===== src/rtl/wdgrv_svc_master.sv =====
// Purpose: service agent for the WdgRV watchdog. It arms the watchdog, then polls WDCSR and kicks WDCNT each period, and it also disarms.
// Latency: a request is raised one cycle after its state is entered, and o_req drops the cycle after i_ack is sampled.
// Backpressure: o_req and its fields are held until i_ack. After ACK_TIMEOUT wait cycles the request is aborted (o_bus_err).
module wdgrv_svc_master #(
  parameter int KICK_PERIOD = 1000,
  parameter int ACK_TIMEOUT = 16
) (
  input  logic        i_clk,
  input  logic        i_rst,
  input  logic        i_cfg_start,
  input  logic [9:0]  i_cfg_wtocnt,
  input  logic        i_stop,
  output logic        o_req,
  output logic        o_write,
  output logic [2:0]  o_addr,
  output logic [31:0] o_wdata,
  output logic [3:0]  o_strb,
  input  logic        i_ack,
  input  logic [31:0] i_rdata,
  output logic        o_armed,
  output logic        o_busy,
  output logic [31:0] o_csr_snap,
  output logic        o_s1wto,
  output logic        o_s2wto,
  output logic        o_bus_err
);

  localparam logic [2:0] S_IDLE    = 3'd0;
  localparam logic [2:0] S_CFG_WR  = 3'd1;
  localparam logic [2:0] S_ARMED   = 3'd2;
  localparam logic [2:0] S_POLL_RD = 3'd3;
  localparam logic [2:0] S_KICK_WR = 3'd4;
  localparam logic [2:0] S_STOP_WR = 3'd5;

  localparam int PER_W  = $clog2(KICK_PERIOD);
  localparam int WAIT_W = $clog2(ACK_TIMEOUT + 1);
  localparam logic [PER_W-1:0]  PER_LAST  = PER_W'(KICK_PERIOD - 1);
  localparam logic [WAIT_W-1:0] WAIT_LAST = WAIT_W'(ACK_TIMEOUT - 1);

  logic [2:0]        state_q, state_d, next_s;
  logic              req_q, req_d;
  logic              write_q, write_d;
  logic [2:0]        addr_q, addr_d;
  logic [31:0]       wdata_q, wdata_d;
  logic [3:0]        strb_q, strb_d;
  logic              armed_q, armed_d;
  logic [31:0]       snap_q, snap_d;
  logic              bus_err_q, bus_err_d;
  logic [PER_W-1:0]  per_q, per_d;
  logic [WAIT_W-1:0] wait_q, wait_d;
  logic [9:0]        wto_q, wto_d;
  logic              pend_stop_q, pend_stop_d;
  logic              pend_start_q, pend_start_d;
  logic [9:0]        pend_wto_q, pend_wto_d;

  // A command seen this cycle merges with one that is already pending.
  // The wtocnt of the newest start wins.
  logic       cmd_stop, cmd_start;
  logic [9:0] cmd_wto;
  assign cmd_stop  = pend_stop_q | i_stop;
  assign cmd_start = pend_start_q | i_cfg_start;
  assign cmd_wto   = i_cfg_start ? i_cfg_wtocnt : pend_wto_q;

  // Next-state logic for the sequencer, the bus request and the pending commands.
  always_comb begin
    state_d      = state_q;
    next_s       = S_IDLE;
    req_d        = req_q;
    write_d      = write_q;
    addr_d       = addr_q;
    wdata_d      = wdata_q;
    strb_d       = strb_q;
    armed_d      = armed_q;
    snap_d       = snap_q;
    bus_err_d    = 1'b0;
    per_d        = per_q;
    wait_d       = wait_q;
    wto_d        = wto_q;
    pend_stop_d  = pend_stop_q;
    pend_start_d = pend_start_q;
    pend_wto_d   = pend_wto_q;

    case (state_q)
      S_IDLE: begin
        pend_stop_d  = 1'b0;
        pend_start_d = 1'b0;
        if (i_stop) begin
          state_d = S_STOP_WR;
        end else if (i_cfg_start) begin
          state_d = S_CFG_WR;
          wto_d   = i_cfg_wtocnt;
        end
      end

      S_ARMED: begin
        if (cmd_stop) begin
          state_d      = S_STOP_WR;
          pend_stop_d  = 1'b0;
          pend_start_d = 1'b0;
        end else if (cmd_start) begin
          state_d      = S_CFG_WR;
          wto_d        = cmd_wto;
          pend_start_d = 1'b0;
        end else if (per_q == PER_LAST) begin
          state_d = S_POLL_RD;
        end else begin
          per_d = per_q + 1'b1;
        end
      end

      S_CFG_WR, S_POLL_RD, S_KICK_WR, S_STOP_WR: begin
        // Commands that arrive mid-transaction wait for the ack.
        if (i_stop) pend_stop_d = 1'b1;
        if (i_cfg_start) begin
          pend_start_d = 1'b1;
          pend_wto_d   = i_cfg_wtocnt;
        end

        if (!req_q) begin
          // Issue the transaction for this state.
          req_d  = 1'b1;
          wait_d = '0;
          case (state_q)
            S_CFG_WR: begin
              write_d = 1'b1; addr_d = 3'h0; strb_d = 4'hF;
              wdata_d = {18'b0, wto_q, 2'b00, 1'b0, 1'b1};
            end
            S_POLL_RD: begin
              write_d = 1'b0; addr_d = 3'h0; strb_d = 4'h0; wdata_d = 32'h0;
            end
            S_KICK_WR: begin
              write_d = 1'b1; addr_d = 3'h4; strb_d = 4'hF; wdata_d = 32'h0;
            end
            default: begin
              write_d = 1'b1; addr_d = 3'h0; strb_d = 4'hF;
              wdata_d = {18'b0, wto_q, 4'b0000};
            end
          endcase
        end else if (i_ack) begin
          req_d   = 1'b0;
          write_d = 1'b0;
          addr_d  = 3'h0;
          wdata_d = 32'h0;
          strb_d  = 4'h0;
          wait_d  = '0;
          per_d   = '0;
          case (state_q)
            S_CFG_WR: begin
              armed_d = 1'b1;
              next_s  = S_ARMED;
            end
            S_POLL_RD: begin
              snap_d = i_rdata;
              if (i_rdata[3]) begin
                armed_d = 1'b0;
                next_s  = S_IDLE;
              end else begin
                next_s  = S_KICK_WR;
              end
            end
            S_KICK_WR: next_s = S_ARMED;
            default: begin
              armed_d = 1'b0;
              next_s  = S_IDLE;
            end
          endcase
          // A pending stop beats a pending start. Executing either command clears both.
          if (cmd_stop) begin
            state_d      = S_STOP_WR;
            pend_stop_d  = 1'b0;
            pend_start_d = 1'b0;
          end else if (cmd_start) begin
            state_d      = S_CFG_WR;
            wto_d        = cmd_wto;
            pend_start_d = 1'b0;
          end else begin
            state_d = next_s;
          end
        end else if (wait_q == WAIT_LAST) begin
          // The slave has not answered in time: abandon the transaction and everything queued.
          req_d        = 1'b0;
          write_d      = 1'b0;
          addr_d       = 3'h0;
          wdata_d      = 32'h0;
          strb_d       = 4'h0;
          wait_d       = '0;
          bus_err_d    = 1'b1;
          armed_d      = 1'b0;
          pend_stop_d  = 1'b0;
          pend_start_d = 1'b0;
          state_d      = S_IDLE;
        end else begin
          wait_d = wait_q + 1'b1;
        end
      end

      default: state_d = S_IDLE;
    endcase
  end

  // State registers with synchronous reset. A reset mid-transaction simply drops o_req.
  always_ff @(posedge i_clk) begin
    if (i_rst) begin
      state_q      <= S_IDLE;
      req_q        <= 1'b0;
      write_q      <= 1'b0;
      addr_q       <= 3'h0;
      wdata_q      <= 32'h0;
      strb_q       <= 4'h0;
      armed_q      <= 1'b0;
      snap_q       <= 32'h0;
      bus_err_q    <= 1'b0;
      per_q        <= '0;
      wait_q       <= '0;
      wto_q        <= 10'h0;
      pend_stop_q  <= 1'b0;
      pend_start_q <= 1'b0;
      pend_wto_q   <= 10'h0;
    end else begin
      state_q      <= state_d;
      req_q        <= req_d;
      write_q      <= write_d;
      addr_q       <= addr_d;
      wdata_q      <= wdata_d;
      strb_q       <= strb_d;
      armed_q      <= armed_d;
      snap_q       <= snap_d;
      bus_err_q    <= bus_err_d;
      per_q        <= per_d;
      wait_q       <= wait_d;
      wto_q        <= wto_d;
      pend_stop_q  <= pend_stop_d;
      pend_start_q <= pend_start_d;
      pend_wto_q   <= pend_wto_d;
    end
  end

  assign o_req      = req_q;
  assign o_write    = write_q;
  assign o_addr     = addr_q;
  assign o_wdata    = wdata_q;
  assign o_strb     = strb_q;
  assign o_armed    = armed_q;
  assign o_busy     = (state_q != S_IDLE) && (state_q != S_ARMED);
  assign o_csr_snap = snap_q;
  assign o_s1wto    = snap_q[2];
  assign o_s2wto    = snap_q[3];
  assign o_bus_err  = bus_err_q;

endmodule

===== config.mk =====
export PLATFORM = ihp-sg13g2
export DESIGN_NAME = wdgrv_svc_master
export DESIGN_NICKNAME = d
export VERILOG_FILES = /design/src/rtl/wdgrv_svc_master.sv
export SDC_FILE = /design/constraint.sdc
export NUM_CORES = 1
export LEC_CHECK = 0
export BUFFER_PORTS_ARGS = -buffer_cell sg13g2_buf_2
export CORE_MARGIN = 20
export CORE_UTILIZATION = 50
export DETAILED_ROUTE_END_ITERATION = 10
export PLACE_DENSITY = 0.89
export SLEW_MARGIN = 40
export SYNTH_ARGS = -nofsm -noshare
export SYNTH_HDL_FRONTEND = slang
export SYNTH_SLANG_ARGS = --single-unit

===== constraint.sdc =====
create_clock -name i_clk -period 2.3 [get_ports i_clk]
set_input_delay 0 -clock i_clk [delete_from_list [all_inputs] [get_ports i_clk]]
set_output_delay 0 -clock i_clk [all_outputs]
set_load 0.1 [all_outputs]

===== ihp-sg13g2_excerpts/config.mk =====
# From ihp-sg13g2/config.mk (excerpt)
# The design's config.mk overrides what is set with ?=.
export DONT_USE_CELLS += \
sg13g2_lgcp_1 \
sg13g2_sighold \
sg13g2_slgcp_1 \
sg13g2_dfrbp_2
export IO_PLACER_V ?= Metal2
export IO_PLACER_H ?= Metal3
export CORE_MARGIN ?= 17.5
export PLACE_DENSITY ?= 0.65
export MIN_ROUTING_LAYER    ?= Metal2
export MAX_ROUTING_LAYER    ?= Metal5

===== ihp-sg13g2_excerpts/tech.lef =====
# From ihp-sg13g2/lef/sg13g2_tech.lef (excerpt)
LAYER Metal1
  TYPE ROUTING ;
  DIRECTION HORIZONTAL ;
  PITCH 0.42 ;
  WIDTH 0.16 ;
END Metal1
LAYER Metal2
  TYPE ROUTING ;
  DIRECTION VERTICAL ;
  PITCH 0.48 ;
  WIDTH 0.20 ;
END Metal2
LAYER Metal3
  TYPE ROUTING ;
  DIRECTION HORIZONTAL ;
  PITCH 0.42 ;
  WIDTH 0.20 ;
END Metal3
LAYER Metal4
  TYPE ROUTING ;
  DIRECTION VERTICAL ;
  PITCH 0.48 ;
  WIDTH 0.20 ;
END Metal4
LAYER Metal5
  TYPE ROUTING ;
  DIRECTION HORIZONTAL ;
  PITCH 0.42 ;
  WIDTH 0.20 ;
END Metal5
# From ihp-sg13g2/lef/sg13g2_stdcell.lef (excerpt)
SITE CoreSite
  CLASS CORE ;
  SIZE 0.48 BY 3.78 ;
END CoreSite

===== ihp-sg13g2_excerpts/setRC.tcl =====
# From ihp-sg13g2/setRC.tcl (excerpt)
# kohm/um and pF/um, for estimates until the routed wires are extracted.
set_layer_rc -layer Metal2 -resistance 2.53519E-03 -capacitance 1.69121E-04
set_layer_rc -layer Metal3 -resistance 1.54329E-03 -capacitance 1.82832E-04
set_layer_rc -layer Metal4 -resistance 6.31424E-04 -capacitance 1.66454E-04
set_layer_rc -layer Metal5 -resistance 6.84051E-04 -capacitance 8.57431E-05
set_wire_rc -signal -resistance 2.07259E-03 -capacitance 1.73072E-04
set_wire_rc -clock -resistance 2.48603E-03 -capacitance 1.44812E-04

===== ihp-sg13g2_excerpts/cells.lib =====
/* An excerpt, not the whole library; the values are those that the flow read. Cells: for some kinds
   of gate, the type with the most total area after synthesis of the first run. It also covers part
   of the worst setup path after layout of the first run. Some of that path's arcs have their delay
   table, with only the index points near the path's slews and loads. Other cells, attributes and
   tables are omitted. */
/* ihp-sg13g2/lib/sg13g2_stdcell_typ_1p20V_25C.lib */
library (sg13g2_stdcell_typ_1p20V_25C) {
  delay_model : table_lookup;
  capacitive_load_unit (1,pf);
  leakage_power_unit : "1pW";
  time_unit : "1ns";
  voltage_unit : "1V";
  nom_temperature : 25;
  nom_voltage : 1.2;
  operating_conditions (sg13g2_stdcell_typ_1p20V_25C) {
    process : 1;
    temperature : 25;
    voltage : 1.2;
  }
  lu_table_template (TIMING_DELAY_7x7ds1) {
    variable_1 : input_net_transition;
    variable_2 : total_output_net_capacitance;
  }
  cell (sg13g2_a21oi_1) {
    area : 9.072;
    cell_leakage_power : 114.477;
    pin (Y) {
      direction : "output";
      function : "!((A1*A2)+B1)";
      timing () {
        related_pin : "A1";
        timing_sense : negative_unate;
        timing_type : combinational;
        cell_rise (TIMING_DELAY_7x7ds1) {
          index_1 ("0.0186, 0.0966");
          index_2 ("0.001, 0.0234, 0.039");
          values ( \
            "0.0469102, 0.178703, 0.268736", \
            "0.0726478, 0.211162, 0.301619" \
          );
        }
      }
    }
    pin (A1) {
      direction : "input";
      capacitance : 0.00301392;
      rise_capacitance : 0.00298592;
      fall_capacitance : 0.00304192;
    }
    pin (A2) {
      direction : "input";
      capacitance : 0.00304949;
      rise_capacitance : 0.00309582;
      fall_capacitance : 0.00300316;
    }
    pin (B1) {
      direction : "input";
      capacitance : 0.00287829;
      rise_capacitance : 0.0029488;
      fall_capacitance : 0.00280779;
    }
  }
  cell (sg13g2_buf_1) {
    area : 7.2576;
    cell_leakage_power : 110.317;
    pin (X) {
      direction : "output";
      function : "A";
      timing () {
        related_pin : "A";
        timing_sense : positive_unate;
        timing_type : combinational;
        cell_rise (TIMING_DELAY_7x7ds1) {
          index_1 ("0.0966, 0.174, 0.3294");
          index_2 ("0.0234, 0.039, 0.0648, 0.108");
          values ( \
            "0.149228, 0.192875, 0.26469, 0.385024", \
            "0.170779, 0.214343, 0.286279, 0.406452", \
            "0.202704, 0.246186, 0.317797, 0.437829" \
          );
        }
      }
    }
    pin (A) {
      direction : "input";
      capacitance : 0.00226339;
      rise_capacitance : 0.00229273;
      fall_capacitance : 0.00223405;
    }
  }
  cell (sg13g2_dfrbpq_1) {
    area : 48.9888;
    cell_leakage_power : 510.516;
    pin (Q) {
      direction : "output";
      function : "IQ";
      timing () {
        related_pin : "CLK";
        timing_sense : non_unate;
        timing_type : rising_edge;
        cell_rise (TIMING_DELAY_7x7ds1) {
          index_1 ("0.0186, 0.0966");
          index_2 ("0.0234, 0.039, 0.0648, 0.108");
          values ( \
            "0.221556, 0.264872, 0.336742, 0.456284", \
            "0.259702, 0.303134, 0.374646, 0.494267" \
          );
        }
      }
    }
    pin (CLK) {
      direction : "input";
      capacitance : 0.00276968;
      rise_capacitance : 0.00296935;
      fall_capacitance : 0.00253673;
    }
    pin (D) {
      direction : "input";
      capacitance : 0.00141962;
      rise_capacitance : 0.00140953;
      fall_capacitance : 0.00142972;
    }
    pin (RESET_B) {
      direction : "input";
      capacitance : 0.00508666;
      rise_capacitance : 0.00509659;
      fall_capacitance : 0.00507838;
    }
    ff (IQ,IQN) {
      clear : "RESET_B'";
      clocked_on : "CLK";
      next_state : "D";
    }
  }
  cell (sg13g2_dlygate4sd3_1) {
    area : 16.3296;
    pin (X) {
      direction : "output";
      function : "A";
      timing () {
        related_pin : "A";
        timing_sense : positive_unate;
        timing_type : combinational;
        cell_rise (TIMING_DELAY_7x7ds1) {
          index_1 ("0.0186, 0.0966, 0.174");
          index_2 ("0.001, 0.0234");
          values ( \
            "0.345051, 0.422955", \
            "0.385669, 0.463611", \
            "0.415674, 0.493533" \
          );
        }
      }
    }
    pin (A) {
      direction : "input";
      capacitance : 0.00150175;
      rise_capacitance : 0.00148316;
      fall_capacitance : 0.00152035;
    }
  }
  cell (sg13g2_nand2_1) {
    area : 7.2576;
    cell_leakage_power : 81.2456;
    pin (Y) {
      direction : "output";
      function : "!(A*B)";
      timing () {
        related_pin : "B";
        timing_sense : negative_unate;
        timing_type : combinational;
        cell_fall (TIMING_DELAY_7x7ds1) {
          index_1 ("0.0186, 0.0966, 0.174, 0.3294");
          index_2 ("0.001, 0.0234");
          values ( \
            "0.0350609, 0.128175", \
            "0.0596944, 0.16506", \
            "0.0739712, 0.196359", \
            "0.0923331, 0.247586" \
          );
        }
      }
    }
    pin (A) {
      direction : "input";
      capacitance : 0.00288593;
      rise_capacitance : 0.00292764;
      fall_capacitance : 0.00284422;
    }
    pin (B) {
      direction : "input";
      capacitance : 0.00297812;
      rise_capacitance : 0.00309603;
      fall_capacitance : 0.0028602;
    }
  }
  cell (sg13g2_nor2_1) {
    area : 7.2576;
    pin (Y) {
      direction : "output";
      function : "!(A+B)";
      timing () {
        related_pin : "B";
        timing_sense : negative_unate;
        timing_type : combinational;
        cell_rise (TIMING_DELAY_7x7ds1) {
          index_1 ("0.174, 0.3294");
          index_2 ("0.001, 0.0234, 0.039");
          values ( \
            "0.0706742, 0.236449, 0.327929", \
            "0.0875366, 0.294866, 0.395804" \
          );
        }
      }
    }
    pin (A) {
      direction : "input";
      capacitance : 0.00304068;
      rise_capacitance : 0.00301218;
      fall_capacitance : 0.00306918;
    }
    pin (B) {
      direction : "input";
      capacitance : 0.00291906;
      rise_capacitance : 0.00299277;
      fall_capacitance : 0.00284534;
    }
  }
}

# Word level (Yosys, flattened, before mapping)
# Index checks and enable logic that the tools add are counted.
[word_totals]
elab_cells = 130
out_inout_bits = 78
reg_bits = 115
[classes]
bitwise = 4
mux = 68
n_addsub = 2
eq_ne = 23
n_reduce_logical = 18
[op_table]
columns = ["cell", "n"]
rows = [
  ["two-way mux 10 bit", 12],
  ["two-way mux 32 bit", 3],
  ["two-way mux 3 bit", 14],
  ["one-hot mux 10 bit (3 select lines)", 1],
  ["one-hot mux 14 bit (2 select lines)", 1],
  ["two-way mux 1 bit", 24],
  ["one-hot mux 10 bit (2 select lines)", 1],
  ["!= test 2 bit, second input constant", 9],
  ["two-way mux 4 bit", 4],
  ["two-way mux 5 bit", 3],
  ["!= test 3 bit, second input constant", 4],
  ["adder 10 x 1 -> 10 bit, second input constant", 1],
  ["equality test 10 bit, second input constant", 1],
  ["AND reduction 5 bit", 2],
  ["one-hot mux 1 bit (3 select lines)", 3],
  ["one-hot mux 3 bit (3 select lines)", 1],
  ["AND reduction 4 bit", 2],
  ["OR reduction 4 bit", 2],
  ["equality test 3 x 2 -> 1 bit, second input constant", 2],
  ["equality test 3 bit, second input constant", 2],
  ["!= test 3 x 2 -> 1 bit, second input constant", 2],
  ["one-hot mux 3 bit (2 select lines)", 1],
  ["AND reduction 2 bit", 3],
  ["AND reduction 6 bit", 1],
  ["11 further kinds", 16],
]

# Depth between registers and ports, before layout
# Gate-level depths: netlist of the first run.
[depth]
ltp_word = 8
depth_mapped = 10
depth_no_buf = 6

# Worst setup path before layout of the first run
# OpenSTA, ideal clock, no wires.
[synth_path]
kind = "reg2reg"
startpoint = "register req_q (netlist: o_req)"
endpoint = "register wto_q[2]"
path_stages_with_launch = 7
synth_period_minus_slack_ps = 1369
arrival_time_ps = 1247
required_ps = 2178
path_slack_ps = 931
n_path_buf = 1
cell_sequence = "dfrbpq_1 -> nand2_1 -> a22oi_1 -> a22oi_1 -> nor2_1 -> buf_2 -> mux2_1"
[synth_via]
elab_chain_cells = 2
[synth_lines]
columns = ["element", "line_no", "text"]
rows = [
  ["start: declaration", "41", "logic req_q, req_d;"],
  ["start signal: assignment", "221", "req_q <= req_d;"],
  ["!= test 2 bit (no source line)", "--", ""],
  ["AND reduction 5 bit (no source line)", "--", ""],
  ["end signal: assignment", "231", "wto_q <= wto_d;"],
  ["end: declaration", "51", "logic [9:0] wto_q, wto_d;"],
]
# Every way passes these cells.
# A chain may end at the register's enable or synchronous reset.

# Worst setup path in the final report of the first run
[layout_path]
startpoint = "register req_q (netlist: o_req)"
endpoint = "register snap_q[10] (netlist: o_csr_snap[10])"
[layout_via]
elab_chain_cells = 1
[layout_lines]
columns = ["element", "line_no", "text"]
rows = [
  ["AND reduction 4 bit (no source line)", "--", ""],
  ["end signal: assignment", "227", "snap_q <= snap_d;"],
  ["end: declaration", "47", "logic [31:0] snap_q, snap_d;"],
]
# Every way passes these cells.

# Use of the excerpt's cells after synthesis of the first run
[synth_cell_usage]
columns = ["cell_type", "n", "area_um2"]
rows = [
  ["dfrbpq_1", 88, 4311.0],
  ["nand2_1", 126, 914.5],
  ["a21oi_1", 76, 689.5],
  ["buf_1", 47, 341.1],
  ["nor2_1", 27, 196.0],
  ["types not in the excerpt (33)", 166, 1803.2],
  ["total", 530, 8255.2],
]

# Worst setup path after layout of the first run, arc by arc
# With extracted wires. A load is pins plus wire; the timer also models wire resistance, so a delay can differ from the table's value at that load.
[layout_launch]
kind = "reg2reg"
launch_clk_at_ns = 0.3296
[layout_path_arcs]
columns = ["cell_type", "pins", "edge_in_out", "wire_delay_in_ns", "input_transition_ns", "load_pF", "arc_delay_ns"]
rows = [
  ["dfrbpq_1", "CLK -> Q", "rise -> rise", 0.0000, 0.0347, 0.0420, 0.2808],
  ["nand2_1", "A -> Y", "rise -> fall", 0.0007, 0.1753, 0.0343, 0.2498],
  ["nor2_1", "B -> Y", "fall -> rise", 0.0005, 0.2166, 0.0304, 0.2944],
  ["buf_1", "A -> X", "rise -> rise", 0.0009, 0.2779, 0.0405, 0.2393],
  ["nand2_1", "B -> Y", "rise -> fall", 0.0013, 0.1711, 0.0076, 0.1091],
  ["a21oi_1", "A1 -> Y", "fall -> rise", 0.0001, 0.0697, 0.0044, 0.0844],
  ["dlygate4sd3_1", "A -> X", "rise -> rise", 0.0000, 0.0756, 0.0049, 0.3882],
]
[layout_capture]
arrival_time_ns = 1.9791
required_ns = 2.5129
path_slack_ns = 0.5339

==> out/metrics.csv, run 1 <==
stage,metric,value,unit
sta,clock_skew,3.484,ps
setup_path,cp-startpoint,o_req$_SDFFE_PP0P_,
synth,ys_seq_area_share,52.22,%
global_route,grt_pass1_vias,4218,
global_route,overflow,0,
synth,synthCells,530,
setup_path,critPathArrivalTime,1980,ps
sta,setup_slack,533.9,ps
setup_path,worstSetupPathType,reg2reg,
sta,final-hold-violation-count,0,
sta,tightestPinTransition,302.4,ps
placement,port_buffers,101,
route,vias_per_cell,5.362,
final_layout,postLayoutCellArea,10960,sq um
setup_path,crit_top_cell,nand2_1,
cts,postCtsSetupBuffers,0,
setup_path,cp.depth,6,
setup_path,slowest_delay,390,ps
die,start_util,51.64,%
power_and_ir_drop,leakage,388.2,nW
setup_path,endpoint,o_csr_snap[10]$_SDFFE_PP0P_,
placement,pre_cts_ws,784.8,ps
setup_path,cp_slowest_cell,dlygate4sd3_1,
sta,finalSetupViolations,0,
sta,min_period,1766,ps
setup_path,worst-path-buf-inv,2,
cts,clk_pin_slew,30,ps
route,post_drt_wl_per_cell,22.83,um
setup_path,path_delay_family,simple AND/OR/NAND/NOR gates,
route,drt_wl_total,18010,um
global_route,grt_pass1_wl,28020,um
cts,ctsResizeCount,0,
global_route,grt_max_degree,17,
final_layout,area_delta_synth_final,32.73,%
final_layout,drive_above_1_share,16.10,%
power_and_ir_drop,power,4.346,mW
placement,dpl_cell_area,9656,sq um
placement,gp_congestion,0.5808,
sta,drv_fanout,1,
setup_path,r2r_slack,530,ps
die,ioPinCount,125,
route,initialDrtViolationCount,199,
synth,yosys.cell_types.count,38,
power_and_ir_drop,power.density,396.7,nW/um^2
sta,maxSlewViolCount,0,
cts,clkLatencyLatePin,330,ps
run_status,status,finished with violations,
min_path,hold_path.class,in2reg,
setup_path,worstPathRequired,2510,ps
route,ant_nets,0,
final_layout,nets,830,
die,core_area,15990,sq um
route,dr.pass1.iters,4,
setup_path,rr_endpoint,o_csr_snap[10]$_SDFFE_PP0P_,
die,die-width,168.5,um
setup_path,critPathLaunchType,flop,
cts,numCtsBuffers,17,
setup_path,crit_chain,nand2_1 > nor2_1 > buf_1 > nand2_1 > a21oi_1 > dlygate4sd3_1,
sta,fmax,566.2,MHz
die,die_h,168.5,um
cts,cts_max_level,4,
global_route,antenna_found_initial,0,
setup_path,end_kind,flop,
setup_path,crit_fanout,8,
synth,avgSynthCellArea,15.58,sq um
cts,cts.sinks,88,
placement,placed_cells,711,
sta,rsz0062_at_grt,no,
final_layout,final_cell_mix,"nand2_1 (126), buf_2 (101), dfrbpq_1 (88), tiehi (88), a21oi_1 (76)",
global_route,grt_use_total,8.643,%
sta,period_share,76.79,%
cts,clockBufferDepth,2,
die,row_count,33,
synth,ys_ff_latch,88,
cts,holdBufCountCts,53,
route,vias,4231,
die,die_area,28390,sq um
placement,hpwl,13180,um
sta,tns,0,ps
run_status,violations,max-fanout violations,
sta,max_slew_margin,87.94,%
final_layout,antenna_cells,0,
cts,clockRootBuffer,buf_4,
flow_run,cap_viol_max_count,0,
setup_path,r2r_cells,6,
cts,cts_tree,built,
final_layout,instances_no_fill,789,
final_layout,final_common_cell,nand2_1,
die,tap_cells,0,
synth,syn_area,8256,sq um
power_and_ir_drop,ir_drop,0.006966,V
setup_path,r2r-start,o_req$_SDFFE_PP0P_,
synth,yosys_warnings,1,
route,drc,0,
==> through the flow <==
| step | hold slack [ps] | util, % |
|---|---|---|
| floorplan | 105.8 | - |
| global placement | 169.7 | 60.40 |
| detailed placement | 175.1 | 60.40 |
| CTS | 199.8 | 68.54 |
| global route | 200.9 | 68.54 |
| finish | 216.1 | 68.54 |
==> cell families (layout without fill, tap and decap cells) <==
group,count (synthesis),in the layout,share of synthesized area (%)
simple gates,240,240,23.89
flops,88,88,52.22
mux,13,13,2.901
xor+xnor,8,8,1.407
other cells,2,111,0.1758
compound gates,101,101,11.62
buf+inv,78,228,7.781
==> worst min-delay path by stage <==
| stage | from | end | slack, ps | cells past startpoint |
|---|---|---|---|---|
| after floorplan | i_rdata[0] | o_csr_snap[0]$_SDFFE_PP0P_ | 110 | 2 |
| after global placement | i_rdata[13] | o_csr_snap[13]$_SDFFE_PP0P_ | 170 | 3 |
| after detailed placement | i_rdata[13] | o_csr_snap[13]$_SDFFE_PP0P_ | 180 | 3 |
| after CTS | i_rdata[20] | o_csr_snap[20]$_SDFFE_PP0P_ | 200 | 4 |
| after global routing | i_rdata[24] | o_csr_snap[24]$_SDFFE_PP0P_ | 200 | 4 |
| final | i_rdata[24] | o_csr_snap[24]$_SDFFE_PP0P_ | 220 | 4 |
==> cells in the mapped netlist (all sizes together) <==
master  number  share of area [%]
nand2      126                 11
dfrbpq      88                 52
a21oi       76                8.4
buf         66                7.0
nor2        29                2.6
nor2b       17                1.9
or2         16                1.8
nand2b      14                1.6
mux2        13                2.9
inv         12               0.81
nand3       11                1.2
o21ai       11                1.2
a22oi        8                1.1
nor3         7               0.77
xnor2        6                1.1
nand4        5               0.66
a21o         3               0.48
a221oi       3               0.53
and2         3               0.33
and3         3               0.46
nand3b       3               0.46
nor4         3               0.53
xor2         2               0.35
and4         1               0.18
or3          1               0.15
or4          1               0.18
tiehi        1              0.088
tielo        1              0.088
==> layer usage <==
layer,wire (um),global-route usage [%],up-vias
Metal3,7768,12.98,137
Metal1,-,-,2186
Metal4,757,0.1128,2
Metal2,9473,22.67,1906
Metal5,14,0,-
==> final cells by class <==
type	count	area (sq um)
timing repair buffer	191	2050
inverter	12	67.13
clock inverter	8	43.55
sequential	88	4311
tie	111	805.6
clock buffer	17	391.9
multi-input combinational	362	3288
fill	729	5030
==> sequential cells by signal (all words and copies together), names as in the netlist <==
| name | count |
|---|---|
| o_csr_snap | 32 |
| o_wdata | 11 |
| pend_wto_q | 10 |
| per_q | 10 |
| wto_q | 10 |
| wait_q | 5 |
| state_q | 3 |
| o_addr | 1 |
| o_armed | 1 |
| o_bus_err | 1 |
| o_req | 1 |
| o_strb | 1 |
| pend_start_q | 1 |
| pend_stop_q | 1 |
==> power by group <==
part / internal (mW) / switching (mW)
Combinational: 0.367 / 0.750
Clock: 0.534 / 0.376
Sequential: 2.25 / 0.0637
Total: 3.16 / 1.19
==> worst min-delay path, cell delays in order <==
cell           delay, ps
dlygate4sd3_1        360
buf_2                 80
nand2_1               30
a21oi_1               50
(Power assumes the default switching activity.)
==> run 2, diff against run 1 <==
--- a/config.mk
+++ b/config.mk
@@ -5,11 +5,12 @@
 export SDC_FILE = /design/constraint.sdc
 export NUM_CORES = 1
 export LEC_CHECK = 0
+export ABC_AREA = 1
 export BUFFER_PORTS_ARGS = -buffer_cell sg13g2_buf_2
 export CORE_MARGIN = 20
 export CORE_UTILIZATION = 50
 export DETAILED_ROUTE_END_ITERATION = 10
-export PLACE_DENSITY = 0.89
+export PLACE_DENSITY = 0.88
 export SLEW_MARGIN = 40
 export SYNTH_ARGS = -nofsm -noshare
 export SYNTH_HDL_FRONTEND = slang
==> constraint.sdc (replaced) <==
create_clock -name i_clk -period 1.7 [get_ports i_clk]
set_input_delay 0 -clock i_clk [delete_from_list [all_inputs] [get_ports i_clk]]
set_output_delay 0 -clock i_clk [all_outputs]
set_load 0.1 [all_outputs]
==> out/metrics.csv, run 2 <==
stage,metric,value,unit,change
route,vias_per_cell,5.294,,-1.3%
power_and_ir_drop,power.clock.fraction,18.2,%,-2.8 points
route,drt_wl_total,18400,um,+2.1%
sta,clock_skew,2.537,ps,-0.9474 ps
cts,cts.sinks,88,,unchanged
power_and_ir_drop,p_switching,2.201,mW,+85%
route,initialDrtViolationCount,266,,+34%
final_layout,nets,868,,+4.6%
cts,clk_pin_slew,40,ps,about the same
synth,synthCells,565,,+6.6%
synth,syn_area,8326,sq um,+0.86%
final_layout,final_cell_mix,"buf_2 (103), dfrbpq_1 (88), tiehi (88)",,
power_and_ir_drop,pwr-share-comb,32.4,%,+6.7 points
sta,tightestPinTransition,245.3,ps,-57.08 ps
die,ioPinCount,125,,unchanged
cts,numCtsBuffers,17,,unchanged
power_and_ir_drop,p_int,4.597,mW,+46%
die,start_util,51.89,%,+0.25 points
placement,port_buffers,101,,unchanged
synth,avgSynthCellArea,14.74,sq um,-5.4%
cts,cts_tree,built,,
synth,ys_top_cells_by_count,"dfrbpq_1 (88), a21oi_1 (84), o21ai_1 (68)",,
power_and_ir_drop,ir_drop,0.02395,V,+240%
power_and_ir_drop,p_seq_share,49.4,%,-3.9 points
sta,min_period,1486,ps,-280.5 ps
setup_path,worstPathRequired,1920,ps,-590 ps
final_layout,area_delta_synth_final,31.71,%,
power_and_ir_drop,leakage,391.9,nW,+0.94%
route,post_drt_wl_per_cell,22.25,um,-2.6%
cts,holdBufCountCts,45,,-15%
global_route,grt_pass1_wl,28870,um,+3.0%
sta,rsz0062_at_grt,no,,
global_route,grt_max_degree,17,,unchanged
final_layout,antenna_cells,0,,unchanged
global_route,antenna_found_initial,0,,unchanged
run_status,status,finished with violations,,
sta,tns,0,ps,unchanged
setup_path,worstSetupPathType,reg2reg,,
power_and_ir_drop,power.density,619.9,nW/um^2,+56%
cts,clockRootBuffer,buf_4,,
placement,gp_congestion,0.5861,,+0.91%
setup_path,critPathArrivalTime,1700,ps,-280 ps
synth,synth_top_area_share,51.78,%,-0.45 points
cts,ctsResizeCount,0,,unchanged
sta,maxSlewViolCount,0,,unchanged
global_route,grt_use_total,8.885,%,+0.24 points
cts,postCtsSetupBuffers,0,,unchanged
synth,yosys.cell_types.count,25,,-34%
die,row_count,33,,unchanged
final_layout,drive_above_1_share,19.35,%,+3.3 points
sta,drv_fanout,1,,unchanged
route,ant_nets,0,,unchanged
global_route,grt_pass1_vias,4341,,+2.9%
cts,clockBufferDepth,2,,unchanged
synth,ys_ff_latch,88,,unchanged
synth,synth.most_common_cell,dfrbpq_1,,
flow_run,cap_viol_max_count,0,,unchanged
setup_path,cp_slowest_cell,buf_1,,
die,tap_cells,0,,unchanged
synth,synth.area.top_cells,"dfrbpq_1 (52%), a21oi_1 (9.2%), o21ai_1 (7.4%)",,
die,core_area,16050,sq um,+0.37%
sta,max_slew_margin,90.22,%,+2.3 points
route,drc,0,,unchanged
setup_path,crit_fanout,8,,unchanged
setup_path,crit_chain,nor2_2 > nor2_2 > nor2b_2 > nor2b_1 > nor3_2 > buf_1 > nand2_2 > nor2b_2,,
die,die_h,169.0,um,+0.33%
setup_path,end_kind,flop,,
route,vias,4378,,+3.5%
final_layout,final_common_cell,buf_2,,
min_path,hold_path.class,in2reg,,
cts,clkLatencyLatePin,330,ps,about the same
placement,hpwl,13490,um,+2.4%
power_and_ir_drop,switching_share,32.38,%,+5.0 points
run_status,violations,max-fanout violations,,
cts,cts_max_level,4,,unchanged
power_and_ir_drop,power,6.798,mW,+56%
sta,period_share,87.39,%,+11 points
sta,final-hold-violation-count,0,,unchanged
sta,finalSetupViolations,0,,unchanged
synth,synth_ff_type,dfrbpq_1,,
die,die_area,28580,sq um,+0.65%
setup_path,slowest_delay,250,ps,-140 ps
global_route,overflow,0,,unchanged
setup_path,critPathLaunchType,flop,,
final_layout,largest_reg_flops,32,,unchanged
sta,fmax,673.1,MHz,+19%
synth,yosysTopAreaCell,dfrbpq_1,,
synth,yosys_warnings,1,,unchanged
synth,ys_seq_area_share,51.78,%,-0.45 points
route,dr.pass1.iters,4,,unchanged
die,die-width,169.0,um,+0.33%
## run 2: power groups by stage
stage	Clock (mW)	Sequential [mW]	Combinational [mW]
floorplan	0	3.74	1.46
global placement	0	3.37	2.05
detailed placement	0	3.39	2.10
CTS	1.27	3.36	2.18
global route	1.35	3.38	2.37
finish	1.24	3.36	2.20
## run 2: logic make-up after synthesis
kind of cell / Yosys count / synth area share (%)
buf+inv: 126 / 11.11
simple gates: 197 / 20.37
flops: 88 / 51.78
other cells: 2 / 0.1743
compound gates: 152 / 16.56
## run 2: critical path: cells and delay by family, from the launching register on
kind	cells	cell delay [ps]
DFF	1	240
and+or+nand+nor	7	880
buffers and inverters	1	250
## run 2: per-layer routing
metal   vias up  wire length (um)  track usage (%)
Metal3      154              7882            13.26
Metal2     1950              9563            22.84
Metal5        -                 0                0
Metal4        0               952           0.6908
Metal1     2274                 -                -
## run 2: area by class of cell
class | count | area [sq um]
fill | 755 | 5080
sequential | 88 | 4311
multi-input combinational | 349 | 3075
timing repair buffer | 187 | 1960
tie | 111 | 805.6
clock buffer | 17 | 391.9
inverter | 67 | 379.2
clock inverter | 8 | 43.55
## run 2: final timing paths
kind / slack (ps) / end / cells after the start / startpoint
min: 40 / pend_start_q$_SDFFE_PP0P_ / 5 / i_cfg_start
min reg2reg: 290 / wait_q[4]$_SDFFE_PP0P_ / 2 / wait_q[4]$_SDFFE_PP0P_
max: 210 / wto_q[8]$_SDFFE_PP0P_ / 8 / state_q[2]$_SDFFE_PP0P_
max reg2reg: 210 / wto_q[8]$_SDFFE_PP0P_ / 8 / state_q[2]$_SDFFE_PP0P_
## run 2: through the flow
| step | cell area (sq um) | cells | utilization, % | hold WS (ps) | setup slack (ps) |
|---|---|---|---|---|---|
| floorplan | 9117 | 674 | - | 133.1 | 386.6 |
| global placement | 9796 | 757 | 61.05 | 197.6 | 321.2 |
| detailed placement | 9796 | 757 | 61.05 | 189.0 | 245.9 |
| CTS | 10970 | 827 | 68.34 | 32.04 | 230.1 |
| global route | 10970 | 827 | 68.34 | 50.81 | 55.03 |
| finish | 10970 | 827 | 68.34 | 39.10 | 214.4 |
==> run 3, diff against run 2 <==
--- a/config.mk
+++ b/config.mk
@@ -7,7 +7,7 @@
 export LEC_CHECK = 0
 export ABC_AREA = 1
 export BUFFER_PORTS_ARGS = -buffer_cell sg13g2_buf_2
-export CORE_MARGIN = 20
+export CORE_MARGIN = 22
 export CORE_UTILIZATION = 50
 export DETAILED_ROUTE_END_ITERATION = 10
 export PLACE_DENSITY = 0.88
==> out/metrics.csv, run 3 (synthesis results as in run 2) <==
stage,metric,value,unit,change
run_status,status,finished with violations,,
run_status,violations,max-fanout violations,,
sta,tightestPinTransition,243.4,ps,-1.841 ps
final_layout,largest_reg_flops,32,,unchanged
route,post_drt_wl_per_cell,22.00,um,-1.1%
setup_path,slowest_delay,240,ps,about the same
die,ioPinCount,125,,unchanged
setup_path,crit_fanout,8,,unchanged
power_and_ir_drop,power.density,619.8,nW/um^2,about the same
setup_path,end_kind,flop,,
die,die-width,173.0,um,+2.4%
route,dr.pass1.iters,4,,unchanged
cts,cts_max_level,4,,unchanged
sta,max_slew_margin,90.29,%,about the same
global_route,grt_max_degree,17,,unchanged
setup_path,cp_slowest_cell,dfrbpq_1,,
die,row_count,33,,unchanged
sta,period_share,87.59,%,+0.20 points
global_route,grt_pass1_wl,28060,um,-2.8%
route,vias,4336,,-0.96%
setup_path,critPathArrivalTime,1710,ps,about the same
final_layout,final_cell_mix,"buf_2 (102), dfrbpq_1 (88), tiehi (88)",,
setup_path,r2r_cells,10,,+2
placement,hpwl,13610,um,+0.91%
final_layout,multi_input_area,3075,sq um,unchanged
sta,tns,0,ps,unchanged
placement,dpl_cell_area,9780,sq um,-0.17%
sta,finalSetupViolations,0,,unchanged
setup_path,crit_chain,nor2_2 > nor2_2 > nor2b_2 > buf_1 > buf_1 > buf_1 > nor2_1 > a21oi_1 > nand2_2 > nor2b_2,,
min_path,min_from,i_cfg_start,,
sta,final-hold-violation-count,0,,unchanged
setup_path,crit_top_cell,buf_1,,
power_and_ir_drop,ir_drop,0.008094,V,-66%
global_route,grt_use_total,8.160,%,-0.73 points
sta,setup_slack,210.9,ps,-3.444 ps
die,core_area,16050,sq um,unchanged
cts,clk_pin_slew,40,ps,about the same
sta,maxSlewViolCount,0,,unchanged
final_layout,final_common_cell,buf_2,,
setup_path,worst-path-buf-inv,3,,+2
final_layout,area_delta_synth_final,31.71,%,unchanged
sta,clock_skew,2.892,ps,+0.3550 ps
final_layout,n_fill_cell,720,,-4.6%
route,drc,0,,unchanged
placement,port_buffers,101,,unchanged
global_route,antenna_found_initial,0,,unchanged
die,tap_cells,0,,unchanged
route,ant_nets,0,,unchanged
setup_path,rr_endpoint,wto_q[6]$_SDFFE_PP0P_,,
min_path,hold_depth,6,,+1
setup_path,r2r_slack,210,ps,about the same
cts,cts.sinks,88,,unchanged
final_layout,regArea,4311,sq um,unchanged
placement,pre_cts_ws,241.3,ps,-4.532 ps
cts,clockRootBuffer,buf_4,,
final_layout,nets,868,,unchanged
sta,drv_fanout,1,,unchanged
route,vias_per_cell,5.243,,-0.96%
setup_path,worstSetupPathType,reg2reg,,
cts,clkLatencyLatePin,330,ps,about the same
placement,gp_congestion,0.6002,,+2.4%
die,die_area,29940,sq um,+4.8%
route,drt_wl_total,18190,um,-1.1%
final_layout,post-route-util,68.34,%,unchanged
final_layout,drive_above_1_share,19.11,%,-0.24 points
route,initialDrtViolationCount,192,,-28%
sta,fmax,671.6,MHz,-0.23%
sta,min_period,1489,ps,+3.444 ps
flow_run,cap_viol_max_count,0,,unchanged
global_route,overflow,0,,unchanged
final_layout,antenna_cells,0,,unchanged
power_and_ir_drop,leakage,399.0,nW,+1.8%
die,start_util,51.89,%,unchanged
cts,cts_tree,built,,
min_path,hold_path.class,in2reg,,
cts,clockBufferDepth,2,,unchanged
die,die_h,173.0,um,+2.4%
min_path,min_to,pend_wto_q[9]$_SDFFE_PP0P_,,
setup_path,r2r-start,state_q[2]$_SDFFE_PP0P_,,
sta,rsz0062_at_grt,no,,
global_route,grt_pass1_vias,4334,,-0.16%
cts,postCtsSetupBuffers,0,,unchanged
final_layout,postLayoutCellArea,10970,sq um,unchanged
setup_path,path_delay_family,simple AND/OR/NAND/NOR gates,,
setup_path,critPathLaunchType,flop,,
cts,numCtsBuffers,17,,unchanged
setup_path,worstPathRequired,1920,ps,about the same
sta,holdWs,120.3,ps,+81.17 ps
run 3: cell types whose count changed in the layout (fill, tap and decap cells not counted), sizes merged:
cell / before / now
buf: 159 / 158
dlygate4sd3: 45 / 46
run 3: layout make-up:
| class | count | area share (%) |
|---|---|---|
| timing repair buffer | 187 | 17.87 |
| sequential | 88 | 39.31 |
| tie | 111 | 7.346 |
| clock inverter | 8 | 0.3971 |
| multi-input combinational | 349 | 28.04 |
| inverter | 67 | 3.458 |
| clock buffer | 17 | 3.574 |
run 3: power by group:
group          internal [mW]  switching (mW)
clock                  0.724           0.524
sequential              3.22           0.129
combinational          0.653            1.55
run 3: worst max-delay path by stage:
stage / from / to / slack, ps / depth (start not counted)
detailed placement: state_q[2]$_SDFFE_PP0P_ / wto_q[6]$_SDFFE_PP0P_ / 240 / 10
global route: state_q[2]$_SDFFE_PP0P_ / wto_q[6]$_SDFFE_PP0P_ / 90 / 10
finish: state_q[2]$_SDFFE_PP0P_ / wto_q[6]$_SDFFE_PP0P_ / 210 / 10
floorplan: o_req$_SDFFE_PP0P_ / wto_q[0]$_SDFFE_PP0P_ / 390 / 7
CTS: state_q[2]$_SDFFE_PP0P_ / wto_q[6]$_SDFFE_PP0P_ / 230 / 10
global placement: state_q[2]$_SDFFE_PP0P_ / wto_q[6]$_SDFFE_PP0P_ / 300 / 10
run 3: worst register-to-register path, delay by kind of cell, from the launching register on:
kind	cells	stage delay (ps)
buf+inv	3	420
flops	1	240
compound gates	1	90
simple gates	6	610
run 3: layer usage:
layer	global-route usage, %	vias up	routed length, um
Metal1	-	2272	-
Metal2	20.54	1955	9519
Metal3	12.63	109	7970
Metal4	0.4484	0	704
Metal5	0	-	0
run 3: stage by stage:
stage	total power [mW]	instances
2_1_floorplan	5.200	674
4_1_cts	6.807	827
3_3_place_gp	5.425	756
6_report	6.797	827
3_5_place_dp	5.483	756
5_1_grt	7.092	827
run 3: repair_timing:
action	4_1_cts	5_1_grt
endpoints found under the hold margin	57	0
gates resized for setup	0	0
hold buffers	46	0
